==> src/rtl/issue_queue_if.sv <==
// Decode-to-execute issue bundle: two in-order enqueue slots in, two issue slots out.
interface issue_queue_if #(
  parameter int DEPTH = 8,
  parameter int W     = 64
);
  localparam int CW = $clog2(DEPTH) + 1;

  logic [1:0]        in_valid;
  logic [1:0][W-1:0] in_data;
  logic [1:0][4:0]   in_src1;
  logic [1:0][4:0]   in_src2;
  logic [1:0][4:0]   in_dst;
  logic [1:0]        in_wen;
  logic [1:0]        in_md;
  logic              in_ready;
  logic              stallE;
  logic              flushE;
  logic [1:0]        out_valid;
  logic [1:0][W-1:0] out_data;
  logic [CW-1:0]     count;

  modport master (
    output in_valid, in_data, in_src1, in_src2, in_dst, in_wen, in_md, stallE, flushE,
    input  in_ready, out_valid, out_data, count
  );

  modport slave (
    input  in_valid, in_data, in_src1, in_src2, in_dst, in_wen, in_md, stallE, flushE,
    output in_ready, out_valid, out_data, count
  );
endinterface

==> src/rtl/issue_queue.sv <==
// Dual-enqueue, dual-issue in-order issue queue; slot 1 pairs with slot 0 only when
// no RAW, WAW or double mult/div conflict exists between the two head entries.
module issue_queue #(
  parameter int DEPTH = 8,
  parameter int W     = 64
) (
  input  logic         clk,
  input  logic         reset,
  issue_queue_if.slave io
);
  localparam int AW = $clog2(DEPTH);
  localparam int CW = AW + 1;
  localparam logic [CW-1:0] READY_MAX = CW'(DEPTH - 2);

  logic [W-1:0] data_q [DEPTH];
  logic [4:0]   src1_q [DEPTH];
  logic [4:0]   src2_q [DEPTH];
  logic [4:0]   dst_q  [DEPTH];
  logic         wen_q  [DEPTH];
  logic         md_q   [DEPTH];

  logic [AW-1:0] head_q, head_d, tail_q, tail_d;
  logic [CW-1:0] count_q, count_d;

  logic          ready;
  logic          enq_ok, we0, we1;
  logic [AW-1:0] wa0, wa1, head1;
  logic [1:0]    enq_n, deq_n;
  logic          ov0, ov1, pair_ok;

  // Admission looks only at registered occupancy, so ready never depends on this cycle's issue.
  assign ready  = (count_q <= READY_MAX);
  assign enq_ok = ready && !io.flushE;
  assign we0    = enq_ok && io.in_valid[0];
  assign we1    = enq_ok && io.in_valid[1];
  assign wa0    = tail_q;
  assign wa1    = io.in_valid[0] ? tail_q + AW'(1) : tail_q;
  assign enq_n  = {1'b0, we0} + {1'b0, we1};

  assign head1 = head_q + AW'(1);

  always_comb begin
    pair_ok = 1'b1;
    if (wen_q[head_q] && (dst_q[head_q] != 5'd0) &&
        ((dst_q[head_q] == src1_q[head1]) || (dst_q[head_q] == src2_q[head1])))
      pair_ok = 1'b0;
    if (md_q[head_q] && md_q[head1])
      pair_ok = 1'b0;
    if (wen_q[head_q] && wen_q[head1] && (dst_q[head_q] != 5'd0) &&
        (dst_q[head_q] == dst_q[head1]))
      pair_ok = 1'b0;
  end

  assign ov0   = (count_q != '0) && !io.stallE && !io.flushE;
  assign ov1   = ov0 && (count_q >= CW'(2)) && pair_ok;
  assign deq_n = {1'b0, ov0} + {1'b0, ov1};

  assign io.in_ready  = ready;
  assign io.count     = count_q;
  assign io.out_valid = {ov1, ov0};
  assign io.out_data  = {data_q[head1], data_q[head_q]};

  always_comb begin
    head_d  = head_q;
    tail_d  = tail_q;
    count_d = count_q;
    if (io.flushE) begin
      head_d  = '0;
      tail_d  = '0;
      count_d = '0;
    end else begin
      head_d  = head_q + AW'(deq_n);
      tail_d  = tail_q + AW'(enq_n);
      count_d = count_q + CW'(enq_n) - CW'(deq_n);
    end
  end

  always_ff @(posedge clk or negedge reset) begin
    if (!reset) begin
      head_q  <= '0;
      tail_q  <= '0;
      count_q <= '0;
    end else begin
      head_q  <= head_d;
      tail_q  <= tail_d;
      count_q <= count_d;
    end
  end

  // Payload storage carries no reset; pointers alone decide what is live.
  always_ff @(posedge clk) begin
    if (we0) begin
      data_q[wa0] <= io.in_data[0];
      src1_q[wa0] <= io.in_src1[0];
      src2_q[wa0] <= io.in_src2[0];
      dst_q[wa0]  <= io.in_dst[0];
      wen_q[wa0]  <= io.in_wen[0];
      md_q[wa0]   <= io.in_md[0];
    end
    if (we1) begin
      data_q[wa1] <= io.in_data[1];
      src1_q[wa1] <= io.in_src1[1];
      src2_q[wa1] <= io.in_src2[1];
      dst_q[wa1]  <= io.in_dst[1];
      wen_q[wa1]  <= io.in_wen[1];
      md_q[wa1]   <= io.in_md[1];
    end
  end
endmodule

==> src/flat_wrapper.sv <==
// flat-port wrapper written by rule: the top's interface ports become plain ports
module issue_queue_flat 
#(
  parameter int DEPTH = 8,
  parameter int W     = 64
)
  (clk, reset, io_in_valid, io_in_data, io_in_src1, io_in_src2, io_in_dst, io_in_wen, io_in_md, io_stallE, io_flushE, io_in_ready, io_out_valid, io_out_data, io_count);
  issue_queue_if #(.DEPTH(DEPTH), .W(W)) io_i ();
  input  logic clk;
  input  logic reset;
  input wire logic [$bits(io_i.in_valid)-1:0] io_in_valid;
  input wire logic [$bits(io_i.in_data)-1:0] io_in_data;
  input wire logic [$bits(io_i.in_src1)-1:0] io_in_src1;
  input wire logic [$bits(io_i.in_src2)-1:0] io_in_src2;
  input wire logic [$bits(io_i.in_dst)-1:0] io_in_dst;
  input wire logic [$bits(io_i.in_wen)-1:0] io_in_wen;
  input wire logic [$bits(io_i.in_md)-1:0] io_in_md;
  input wire logic [$bits(io_i.stallE)-1:0] io_stallE;
  input wire logic [$bits(io_i.flushE)-1:0] io_flushE;
  output wire logic [$bits(io_i.in_ready)-1:0] io_in_ready;
  output wire logic [$bits(io_i.out_valid)-1:0] io_out_valid;
  output wire logic [$bits(io_i.out_data)-1:0] io_out_data;
  output wire logic [$bits(io_i.count)-1:0] io_count;
  assign io_i.in_valid = io_in_valid;
  assign io_i.in_data = io_in_data;
  assign io_i.in_src1 = io_in_src1;
  assign io_i.in_src2 = io_in_src2;
  assign io_i.in_dst = io_in_dst;
  assign io_i.in_wen = io_in_wen;
  assign io_i.in_md = io_in_md;
  assign io_i.stallE = io_stallE;
  assign io_i.flushE = io_flushE;
  assign io_in_ready = io_i.in_ready;
  assign io_out_valid = io_i.out_valid;
  assign io_out_data = io_i.out_data;
  assign io_count = io_i.count;
  issue_queue #(.DEPTH(DEPTH), .W(W)) u_core (.clk(clk), .reset(reset), .io(io_i));
endmodule
==> config.mk <==
export PLATFORM = asap7
export DESIGN_NAME = issue_queue_flat
export DESIGN_NICKNAME = d
export VERILOG_FILES = /design/src/rtl/issue_queue_if.sv /design/src/rtl/issue_queue.sv /design/src/flat_wrapper.sv
export SDC_FILE = /design/constraint.sdc
export NUM_CORES = 1
export LEC_CHECK = 0
export BUFFER_PORTS_ARGS = -buffer_cell BUFx2_ASAP7_75t_R
export CAP_MARGIN = 20
export CORE_MARGIN = 2
export CORE_UTILIZATION = 50
export CORNER = WC
export DETAILED_ROUTE_END_ITERATION = 8
export PLACE_DENSITY = 0.7
export SLEW_MARGIN = 20
export SYNTH_ARGS = -nofsm -noshare
export SYNTH_HDL_FRONTEND = slang
export SYNTH_SLANG_ARGS = --single-unit
==> constraint.sdc <==
# times in ps, capacitances in fF
create_clock -name clk -period 990 [get_ports clk]
set_clock_uncertainty 20 [all_clocks]
set_input_delay 198 -clock clk [delete_from_list [all_inputs] [get_ports clk]]
set_output_delay 198 -clock clk [all_outputs]
set_load 2 [all_outputs]
==> summary.md, run 1 <==
| Metric | Value |
|---|---|
| Largest fanout on the critical path | `7` |
| Setup TNS | `-0.922 ps` |
| Number of global-route vias before repair | `40800` |
| Antenna cells | `0` |
| Largest family of logic cells by synthesized area | `compound AO/OA/AOI/OAI gates` |
| Starting Density | `50.7%` |
| Syn Std Cell Area | `roughly 600 um^2` |
| XOR/XNOR Fraction of Synth Area | `less than 1%` |
| Status | `finished, violations left` |
| Inst Count DP | `about 5200` |
| Gpl congestion | `roughly 0.59` |
| Area delta synth->final | `6.29%` |
| Num ports | `between 300 and 400` |
| RSZ-0062 raised after global routing | `true` |
| Simple-gate area share of the yosys netlist | `20.6%` |
| Fillers | `6076` |
| Register area share after synthesis | `between 30% and 40%` |
| WL M2 | `6.07 mm` |
| Overflow after GRT | `0` |
| Drt initial violations | `around 1700` |
| Core Footprint | `approximately 1200 um^2` |
| DR pass1 iterations | `5` |
| Max VDD drop | `2.06 mV` |
| Worst slew pin tran | `253 ps` |
| Max Cap Viol | `0` |
| Post-DP HPWL | `10.5 mm` |
| Critical path type | `reg2out` |
| Setup Viol. Count Final | `1` |
| Finished Layout Cells | `approximately 5300` |
| Period utilization | `100%` |
| YS warnings | `1` |
| CTS tree | `built` |
| Synth cell types | `between 40 and 50` |
| Largest net degree at the start of global routing | `110` |
| Fin Hold WS | `roughly 37 ps` |
| P per Cell Area | `a little over 6000 nW/um^2` |
| Die X | `roughly 38 um` |
| Post-layout min period | `991 ps` |
| M3 routed wirelength | `8.45 mm` |
| Number of synthesized register bits | `between 600 and 700` |
| Synth top area share | `between 30% and 40%` |
| Compound-cell area share of the yosys netlist | `36.7%` |
| Final wirelength | `roughly 18 mm` |
| Register area | `just under 200 um^2` |
| WP data required | `~770 ps` |
| Final hold violations | `0` |
| Adder and majority gate portion of the synthesized area | `less than 1%` |
| Multi-input gate area | `between 300 and 400 um^2` |
| Crit-path slowest cell | `DFFASRHQNx1` |
| Clock sinks | `658` |
| Slew HR | `21.0%` |
| Synth top area cells | `DFFHQNx1 (32%), OA211x2 (14%), NAND2x1 (8.2%)` |
| Residual DRC | `0` |
| CP delay by family, top | `simple AND/OR/NAND/NOR gates` |
| Leakage | `approximately 7800 nW` |
| Most frequent cell after synthesis | `OA211x2` |
| Yosys top cell by area | `DFFHQNx1` |
| Port Buf Inserts | `around 300` |
| Share of cells above drive strength 1 | `approximately 37%` |
| Vias per cell | `approximately 9.3` |
| Crit start category | `register` |
| Cts-stage hold buffer count | `0` |
| Post-synthesis async set-or-reset flop share | `1.52%` |
| Die height | `approximately 38 um` |
| Die area | `approximately 1500 um^2` |
| Vias | `approximately 49000` |
| Clock tree buffer depth | `3` |
| Buf+Inv Stages, Crit Path | `3` |
| CTS Buf Count | `40` |
| Failing checks | `setup timing` |
| DR WL/cell | `roughly 3.4 um` |
| Clk pin slew, worst setup/hold paths | `26 ps` |
| Max layer used | `M6` |
| Top_reg_cell synth | `DFFHQNx1` |
| CP endpoint kind | `primary output` |
| M4 Wirelength | `2.81 mm` |
| Total power | `slightly below 4 mW` |
| Slew Viols, Final | `0` |
| H-Tree Depth | `2` |
| Fmax | `roughly 1000 MHz` |
| WP data arrival | `between 700 and 800 ps` |
| Post-DRT Antenna Nets | `0` |
| Cells after Synth | `4907` |
| Placed instance area | `about 600 um^2` |
| Commonest cells post-synth | `OA211x2 (688), DFFHQNx1 (648), NAND2x1 (555)` |
| Final WS setup | `-0.922 ps` |
| Synthesized area per cell | `0.120 um^2` |
| Root Buffer | `BUFx8` |
| CP Cell Sequence | `BUFx6f > OR3x1 > NAND2x2 > BUFx3 > AND4x1 > AO21x1 > XNOR2x1 > OR5x1 > OA21x2 > AO21x1 > AND2x4 > BUFx6f` |
| Number of nets in the layout | `between 5000 and 6000` |
| Row cnt | `~130` |
| CP peak stage delay | `approximately 110 ps` |
| Skew-Pair Late Insertion Delay | `approximately 150 ps` |
| First-pass GRT wire length | `approximately 25 mm` |
| Worst min-delay path class | `in2async` |
| Total track usage | `13.8%` |
| Final instance area | `between 600 and 700 um^2` |
-- registers in the layout (all words and copies together) (netlist names) --
register,flops
u_core.src1_q,40
u_core.src2_q,40
u_core.wen_q,8
u_core.dst_q,40
u_core.md_q,8
u_core.head_q,3
u_core.data_q,512
u_core.io.count,4
u_core.tail_q,3
-- worst register-to-register path: cells and delay by family, from the launching register on --
| kind | cells | stage delay [ps] |
|---|---|---|
| and+or+nand+nor | 6 | 295 |
| adders and majority gates | 2 | 186 |
| DFF | 1 | 110 |
| AOI/OAI and AO/OA | 3 | 101 |
| buffers and inverters | 2 | 100 |
| xor gates and xnor gates | 2 | 66 |
-- layer usage --
layer  track usage, %  vias to the layer above
M4               4.05                      362
M2               32.9                    26800
M1                  -                    17300
M3               27.8                     4558
M6                  0                        0
M7                  0                        -
M5               2.27                        4
-- per-stage QoR --
step	setup WS, ps	utilization [%]
5_1_grt	-17.9	53.9
4_1_cts	1.03	53.4
2_1_floorplan	124	-
3_3_place_gp	15.7	51.4
6_report	-0.922	53.9
3_5_place_dp	-0.776	51.4
-- cells in the final DEF, fill, tap and decap left out, types with 10 or more instances in the layout --
cell / Yosys / final
AO221x1: 245 / 245
AND3x1: 25 / 25
AOI21x1: 256 / 256
AO21x1: 265 / 262
OR4x1: 14 / 14
AO22x1: 12 / 12
OAI21x1: 88 / 88
NAND2x1: 555 / 553
BUFx5: 0 / 25
BUFx6f: 3 / 36
BUFx8: 0 / 14
INVx1: 497 / 495
BUFx2: 439 / 345
BUFx3: 27 / 20
DFFASRHQNx1: 10 / 10
NOR2x1: 254 / 254
OA211x2: 688 / 688
OA222x2: 16 / 16
OA21x2: 279 / 279
BUFx16f: 0 / 48
TIEHIx1: 1 / 10
BUFx10: 0 / 16
DFFHQNx1: 648 / 648
OR2x2: 91 / 91
OR3x1: 204 / 204
AND2x2: 217 / 215
AND4x1: 10 / 10
-- cell families after synthesis --
kind of cell             after synthesis
XOR/XNOR                              16
flip-flops                           658
AND/OR/NAND/NOR                     1382
buffers and inverters                969
other                                  1
adder cells (fa/ha/maj)                2
AO/OA/AOI/OAI                       1879
-- power by group --
| part | internal, mW | leakage (nW) | switching [mW] | total [mW] |
|---|---|---|---|---|
| clock network | 0.281 | 376 | 0.238 | 0.519 |
| registers | 1.14 | 2090 | 0.226 | 1.37 |
| logic | 1.08 | 5300 | 0.887 | 1.97 |
| total | 2.50 | 7770 | 1.35 | 3.86 |
-- cell type report --
cell class / count / area share, %
timing repair inverter: 1 / 0.0186
tie: 10 / 0.0696
multi-input combinational: 3279 / 54.4
clock inverter: 12 / 0.334
inverter: 498 / 3.51
tap: 316 / 1.47
clock buffer: 62 / 2.64
sequential: 658 / 30.7
timing repair buffer: 459 / 6.89
-- worst paths after layout --
path	start	to	slack, ps	cells past startpoint
max	u_core.head_q[1]$_DFF_PN0_	io_out_valid[1]	-0.9	12
min	reset	u_core.io.count[3]$_DFF_PN0_	37	1
max reg2reg	u_core.head_q[1]$_DFF_PN0_	u_core.io.count[2]$_DFF_PN0_	82	15
min reg2reg	u_core.data_q[3][12]$_DFFE_PP_	u_core.data_q[3][12]$_DFFE_PP_	57	1
max in group asynchronous	reset	u_core.head_q[1]$_DFF_PN0_	876	1
min in group clk	u_core.data_q[3][12]$_DFFE_PP_	u_core.data_q[3][12]$_DFFE_PP_	57	1
-- repair_timing --
item / in CTS / in global routing
setup buffers: 12 / 4
hold endpoints to repair: 0 / 0
gates cloned: 6 / 2
pin swaps: 12 / 8
gates resized for setup: 47 / 7
setup endpoints to repair: 87 / 42
Power figures use the tool's default switching activity.
==> run 2: changes to the inputs <==
Settings changed: RECOVER_POWER set to 100.
==> summary.md, run 2 (synthesis results as in run 1) <==
| Metric | Value |
|---|---|
| Status | `finished, violations left` |
| Failing checks | `slew limit, setup timing` |
| M4 Wirelength | `2.84 mm` |
| Finished Layout Cells | `5295` |
| Fillers | `roughly 6100` |
| Starting Density | `approximately 51%` |
| WP data arrival | `between 700 and 800 ps` |
| Overflow after GRT | `0` |
| Largest fanout on the critical path | `7` |
| Number of global-route vias before repair | `~40000` |
| CP endpoint kind | `primary output` |
| Slew HR | `-96.6%` |
| Area delta synth->final | `6.09%` |
| Die area | `1470 um^2` |
| Skew-Pair Late Insertion Delay | `roughly 150 ps` |
| Gpl congestion | `between 0.5 and 0.6` |
| DR WL/cell | `3.37 um` |
| Register area | `slightly below 200 um^2` |
| RSZ-0062 raised after global routing | `true` |
| Post-DP HPWL | `10.5 mm` |
| Max Cap Viol | `0` |
| Max VDD drop | `a little over 2 mV` |
| Placed instance area | `roughly 600 um^2` |
| Antenna cells | `0` |
| Largest net degree at the start of global routing | `between 100 and 150` |
| Post-layout min period | `991 ps` |
| Setup slack, reg-to-reg | `~38 ps` |
| WL M2 | `approximately 6 mm` |
| Critical path type | `reg2out` |
| Worst slew pin tran | `629 ps` |
| Core Footprint | `roughly 1200 um^2` |
| CTS Buf Count | `40` |
| Final WS setup | `-1.02 ps` |
| Port Buf Inserts | `~300` |
| DR pass1 iterations | `7` |
| WP data required | `772 ps` |
| Clock tree buffer depth | `3` |
| Residual DRC | `0` |
| Clk pin slew, worst setup/hold paths | `approximately 26 ps` |
| Slew Viols, Final | `between 600 and 700` |
| Worst min-delay path class | `in2async` |
| Leakage | `approximately 7700 nW` |
| Period utilization | `100%` |
| Crit start category | `register` |
| Most frequent cells in the layout | `OA211x2 (688), DFFHQNx1 (648), NAND2x1 (553)` |
| Root Buffer | `BUFx8` |
| Number of nets in the layout | `5117` |
| Fin util | `53.7%` |
| Clock sinks | `between 600 and 700` |
| Die height | `approximately 38 um` |
| Share of cells above drive strength 1 | `around 37%` |
| First-pass GRT wire length | `between 20 and 30 mm` |
| Vias | `about 49000` |
| M3 routed wirelength | `about 8.5 mm` |
| Largest register FFs | `~500` |
| Row cnt | `approximately 130` |
| Final instance area | `approximately 630 um^2` |
| Final wirelength | `around 18 mm` |
| P per Cell Area | `6150 nW/um^2` |
| Most flops, register | `u_core.data_q` |
| Post-DRT Antenna Nets | `0` |
| Vias per cell | `a little over 9` |
| Fmax | `between 1000 and 1500 MHz` |
| Drt initial violations | `about 1700` |
| Inst Count DP | `5178` |
| Final hold violations | `0` |
| CTS tree | `built` |
| Most common cell after layout, fill and taps aside | `OA211x2` |
| Setup Viol. Count Final | `1` |
| Fin Hold WS | `36.9 ps` |
| Die X | `between 30 and 40 um` |
| Multi-input gate area | `342 um^2` |
| Total track usage | `13.8%` |
| Num ports | `just over 300` |
| Total power | `roughly 3.9 mW` |
| H-Tree Depth | `2` |
[run 2: changes by cell type in the layout (fill, tap and decap cells not counted)]
cell and delta:
AO21x1 +1, AO21x2 -1, BUFx2 +20, BUFx3 -3, BUFx5 -4, BUFx6f -13
[run 2: what timing repair did]
action                                  CTS  global route
pin swaps                                12             8
gates cloned                              6             2
hold endpoints to repair                  0             0
endpoints found under the setup margin   87            42
resized for setup                        47             7
hold buffers                              0             0
setup buffers                            12             4
[run 2: critical path, cell delays in order, from the launching register on]
cell and delay [ps]:
DFFASRHQNx1 110, BUFx6f 53, OR3x1 69, NAND2x2 36
BUFx3 46, AND4x1 46, AO21x1 36, XNOR2x1 19
OR5x1 78, OA21x2 32, AO21x1 33, AND2x4 34
BUFx6f 29
[run 2: report_power, final]
| part | internal [mW] | switching [mW] | leakage, nW | total (mW) |
|---|---|---|---|---|
| Sequential | 1.14 | 0.227 | 2090 | 1.37 |
| Clock | 0.281 | 0.238 | 376 | 0.519 |
| Combinational | 1.08 | 0.887 | 5240 | 1.97 |
[run 2: through the flow]
step,worst slack (ps),setup TNS [ps]
6_report,-1.02,-1.02
5_1_grt,-17.9,-307
4_1_cts,1.03,0
3_5_place_dp,-0.776,-0.776
3_3_place_gp,15.7,0
2_1_floorplan,124,0
[run 2: final cells by class]
type                            count  area share [%]
Sequential cell                   658            30.7
Timing Repair inverter              1          0.0186
Timing Repair Buffer              459            6.71
Multi-Input combinational cell   3279            54.5
Clock buffer                       62            2.64
Clock inverter                     12           0.335
Tap cell                          316            1.47
Tie cell                           10          0.0698
Inverter                          498            3.52
[run 2: final timing paths]
kind | from | endpoint | cells past startpoint
setup reg to reg | u_core.io.count[0]$_DFF_PN0_ | u_core.data_q[4][22]$_DFFE_PP_ | 9
min in group clk | u_core.data_q[3][42]$_DFFE_PP_ | u_core.data_q[3][42]$_DFFE_PP_ | 1
hold / removal | reset | u_core.io.count[3]$_DFF_PN0_ | 1
setup / recovery | u_core.head_q[1]$_DFF_PN0_ | io_out_valid[1] | 12
max in group asynchronous | reset | u_core.head_q[1]$_DFF_PN0_ | 1
hold reg to reg | u_core.data_q[3][42]$_DFFE_PP_ | u_core.data_q[3][42]$_DFFE_PP_ | 1
[run 2: routing by layer]
metal  vias to the layer above  global-route usage [%]  part of all wire (%)
M1                       17300                       -                     -
M2                       26700                    32.9                    34
M3                        4503                    27.8                    47
M4                         397                    4.05                    16
M5                           6                    2.27                   2.7
M6                           0                       0                     0
M7                           -                       0                     0
==> run 3: changes to the inputs <==
Settings changed: ABC_AREA set to 1.
==> summary.md, run 3 <==
| Metric | Value |
|---|---|
| Status | `finished, violations left` |
| Failing checks | `slew limit` |
| Logic pwr share | `47.3%` |
| Synth top area share | `approximately a third` |
| M4 Wirelength | `2.79 mm` |
| Top_reg_cell synth | `DFFHQNx1` |
| Critical path type | `reg2out` |
| WP data required | `just under 800 ps` |
| Register area share after synthesis | `32.3%` |
| Switching power | `1.22 mW` |
| XOR/XNOR Fraction of Synth Area | `less than 1%` |
| First-pass GRT wire length | `about 26 mm` |
| Cells after Synth | `4956` |
| Die height | `38.6 um` |
| Final hold violations | `0` |
| Synthesized area per cell | `0.120 um^2` |
| Most frequent cells in the layout | `AO21x1 (979), OAI21x1 (735), DFFHQNx1 (648)` |
| CP Cell Sequence | `BUFx10 > CKINVDCx16 > BUFx6f > BUFx16f > BUFx16f > NAND2x1 > OA211x2 > OR3x1 > AND2x2 > BUFx2` |
| Skew-Pair Late Insertion Delay | `between 100 and 150 ps` |
| CP peak stage delay | `between 100 and 150 ps` |
| Overflow after GRT | `0` |
| Fin util | `52.8%` |
| Syn Std Cell Area | `roughly 600 um^2` |
| Synth top area cells | `DFFHQNx1 (32%), OAI21x1 (14%), AO21x1 (14%)` |
| WL M2 | `approximately 6 mm` |
| Row cnt | `approximately 130` |
| Worst min-delay path class | `in2async` |
| Buf+Inv Stages, Crit Path | `6` |
| Most frequent cell after synthesis | `AO21x1` |
| WP data arrival | `754 ps` |
| H-Tree Depth | `2` |
| Number of synthesized register bits | `about 660` |
| Post-DP HPWL | `between 10 and 15 mm` |
| Largest fanout on the critical path | `54` |
| Drt initial violations | `between 1000 and 1500` |
| Compound-cell area share of the yosys netlist | `a little under half` |
| CTS tree | `built` |
| Synth cell types | `38` |
| RSZ-0062 raised after global routing | `true` |
| Number of global-route vias before repair | `approximately 42000` |
| Share of cells above drive strength 1 | `23.6%` |
| Most flops, register | `u_core.data_q` |
| DR WL/cell | `~3.4 um` |
| Share of power burned in registers | `between 30% and 40%` |
| Starting Density | `between 50% and 60%` |
| Max Cap Viol | `0` |
| Crit start category | `register` |
| Finished Layout Cells | `5313` |
| Slew HR | `-102%` |
| Clock power share | `approximately 15%` |
| CTS Buf Count | `40` |
| Gpl congestion | `around 0.6` |
| CP delay by family, top | `buffers and inverters` |
| P per Cell Area | `between 5000 and 6000 nW/um^2` |
| Fin Hold WS | `between 30 and 40 ps` |
| Power Internal | `about 2.0 mW` |
| CP endpoint kind | `primary output` |
| Clock tree buffer depth | `3` |
| Max VDD drop | `between 1.5 and 2 mV` |
| YS warnings | `1` |
| Yosys top cell by area | `DFFHQNx1` |
| Adder and majority gate portion of the synthesized area | `less than 1%` |
| Post-synthesis async set-or-reset flop share | `~1.5%` |
| Die X | `roughly 39 um` |
| Final wirelength | `18.2 mm` |
| DR pass1 iterations | `5` |
| Port Buf Inserts | `between 300 and 400` |
| Simple-gate area share of the yosys netlist | `between 10% and 20%` |
| Largest register FFs | `around 500` |
| Post-DRT Antenna Nets | `0` |
| Leakage | `between 7000 and 8000 nW` |
| Period utilization | `between 90 and 100%` |
| Largest family of logic cells by synthesized area | `compound AO/OA/AOI/OAI gates` |
| Antenna cells | `0` |
| Most common cell after layout, fill and taps aside | `AO21x1` |
| M3 routed wirelength | `~8.7 mm` |
| Core Footprint | `1180 um^2` |
| Number of nets in the layout | `between 5000 and 6000` |
| Largest net degree at the start of global routing | `a little over 90` |
| Die area | `roughly 1500 um^2` |
| Fmax | `roughly 1000 MHz` |
| Clock sinks | `approximately 660` |
| Crit-path slowest cell | `DFFASRHQNx1` |
| Final WS setup | `~18 ps` |
| Total track usage | `between 10% and 20%` |
| Post-layout min period | `just under 1000 ps` |
| Inst Count DP | `5223` |
| Area delta synth->final | `4.53%` |
| Vias per cell | `around 9` |
| Num ports | `roughly 300` |
| Clk pin slew, worst setup/hold paths | `~25 ps` |
| DP Worst Slack | `7.82 ps` |
| Net Sw Frac | `37.3%` |
| Commonest cells post-synth | `AO21x1 (979), OAI21x1 (735), DFFHQNx1 (648)` |
| Worst path most repeated cell | `BUFx16f` |
| Setup Viol. Count Final | `0` |
| Worst slew pin tran | `between 600 and 700 ps` |
| Vias | `~49000` |
| Residual DRC | `0` |
| Root Buffer | `BUFx8` |
| Slew Viols, Final | `531` |
run 3: cell types whose count changed after synthesis, sizes merged, moves of 77 or more:
cell   delta
AO21    +714
OAI21   +647
OA211   -544
NAND2   -393
AOI21   -185
OR3     -167
OA21    -118
NOR2    -101
OR2      -79
INV      +77
run 3: cell families after synthesis:
kind of cell	count (synthesis)
other	1
AND/OR/NAND/NOR	698
adder cells (fa/ha/maj)	2
flip-flops	658
buffers and inverters	1056
AO/OA/AOI/OAI	2523
XOR/XNOR	18
run 3: layout make-up:
type | count | area [um^2]
clock buffers | 60 | 15.1
clock inverters | 8 | 0.962
fillers | 6315 | 557
inverters | 575 | 25.9
multi-input cells | 3242 | 342
flip-flops and latches | 658 | 193
well taps | 318 | 9.27
tie cells | 10 | 0.437
repair buffers | 442 | 37.3
run 3: power by group through the flow:
stage	combinational (mW)	sequential (mW)	clock (mW)
global route	1.61	1.25	0.498
global placement	1.51	1.25	0
floorplan	1.25	1.23	0
CTS	1.53	1.23	0.480
finish	1.54	1.23	0.481
detailed placement	1.52	1.26	0
run 3: worst paths after layout:
| kind | startpoint | end | slack, ps | depth (start not counted) |
|---|---|---|---|---|
| setup / recovery | u_core.head_q[1]$_DFF_PN0_ | io_out_data[26] | 18 | 10 |
| hold / removal | reset | u_core.io.count[1]$_DFF_PN0_ | 39 | 1 |
| setup reg to reg | u_core.io.count[0]$_DFF_PN0_ | u_core.data_q[5][34]$_DFFE_PP_ | 21 | 10 |
| hold reg to reg | u_core.data_q[3][55]$_DFFE_PP_ | u_core.data_q[3][55]$_DFFE_PP_ | 54 | 1 |
| max in group asynchronous | reset | u_core.tail_q[1]$_DFF_PN0_ | 877 | 1 |
| min in group clk | u_core.data_q[3][55]$_DFFE_PP_ | u_core.data_q[3][55]$_DFFE_PP_ | 54 | 1 |
run 3: metal layers:
| metal | up-vias | part of all wire, % | global-route usage (%) |
|---|---|---|---|
| M1 | 17400 | - | - |
| M2 | 26700 | 33 | 32.1 |
| M6 | 0 | 0.028 | 0 |
| M5 | 4 | 3.9 | 3.21 |
| M3 | 4388 | 48 | 28.8 |
| M4 | 544 | 15 | 4.17 |
| M7 | - | 0 | 0 |
run 3: stage by stage:
stage                     area (um^2)  total power [mW]  setup TNS, ps
after CTS                         622              3.24              0
after floorplan                   597              2.47              0
after global routing              624              3.35          -9.82
after global placement            604              2.77              0
final                             624              3.26              0
after detailed placement          604              2.78              0
run 3: what timing repair did:
item	in CTS	in global routing
cloned	1	0
pin swaps	3	1
resized for setup	5	16
setup buffers	6	1
setup endpoints to repair	20	45
hold endpoints to repair	0	0
hold buffers	0	0
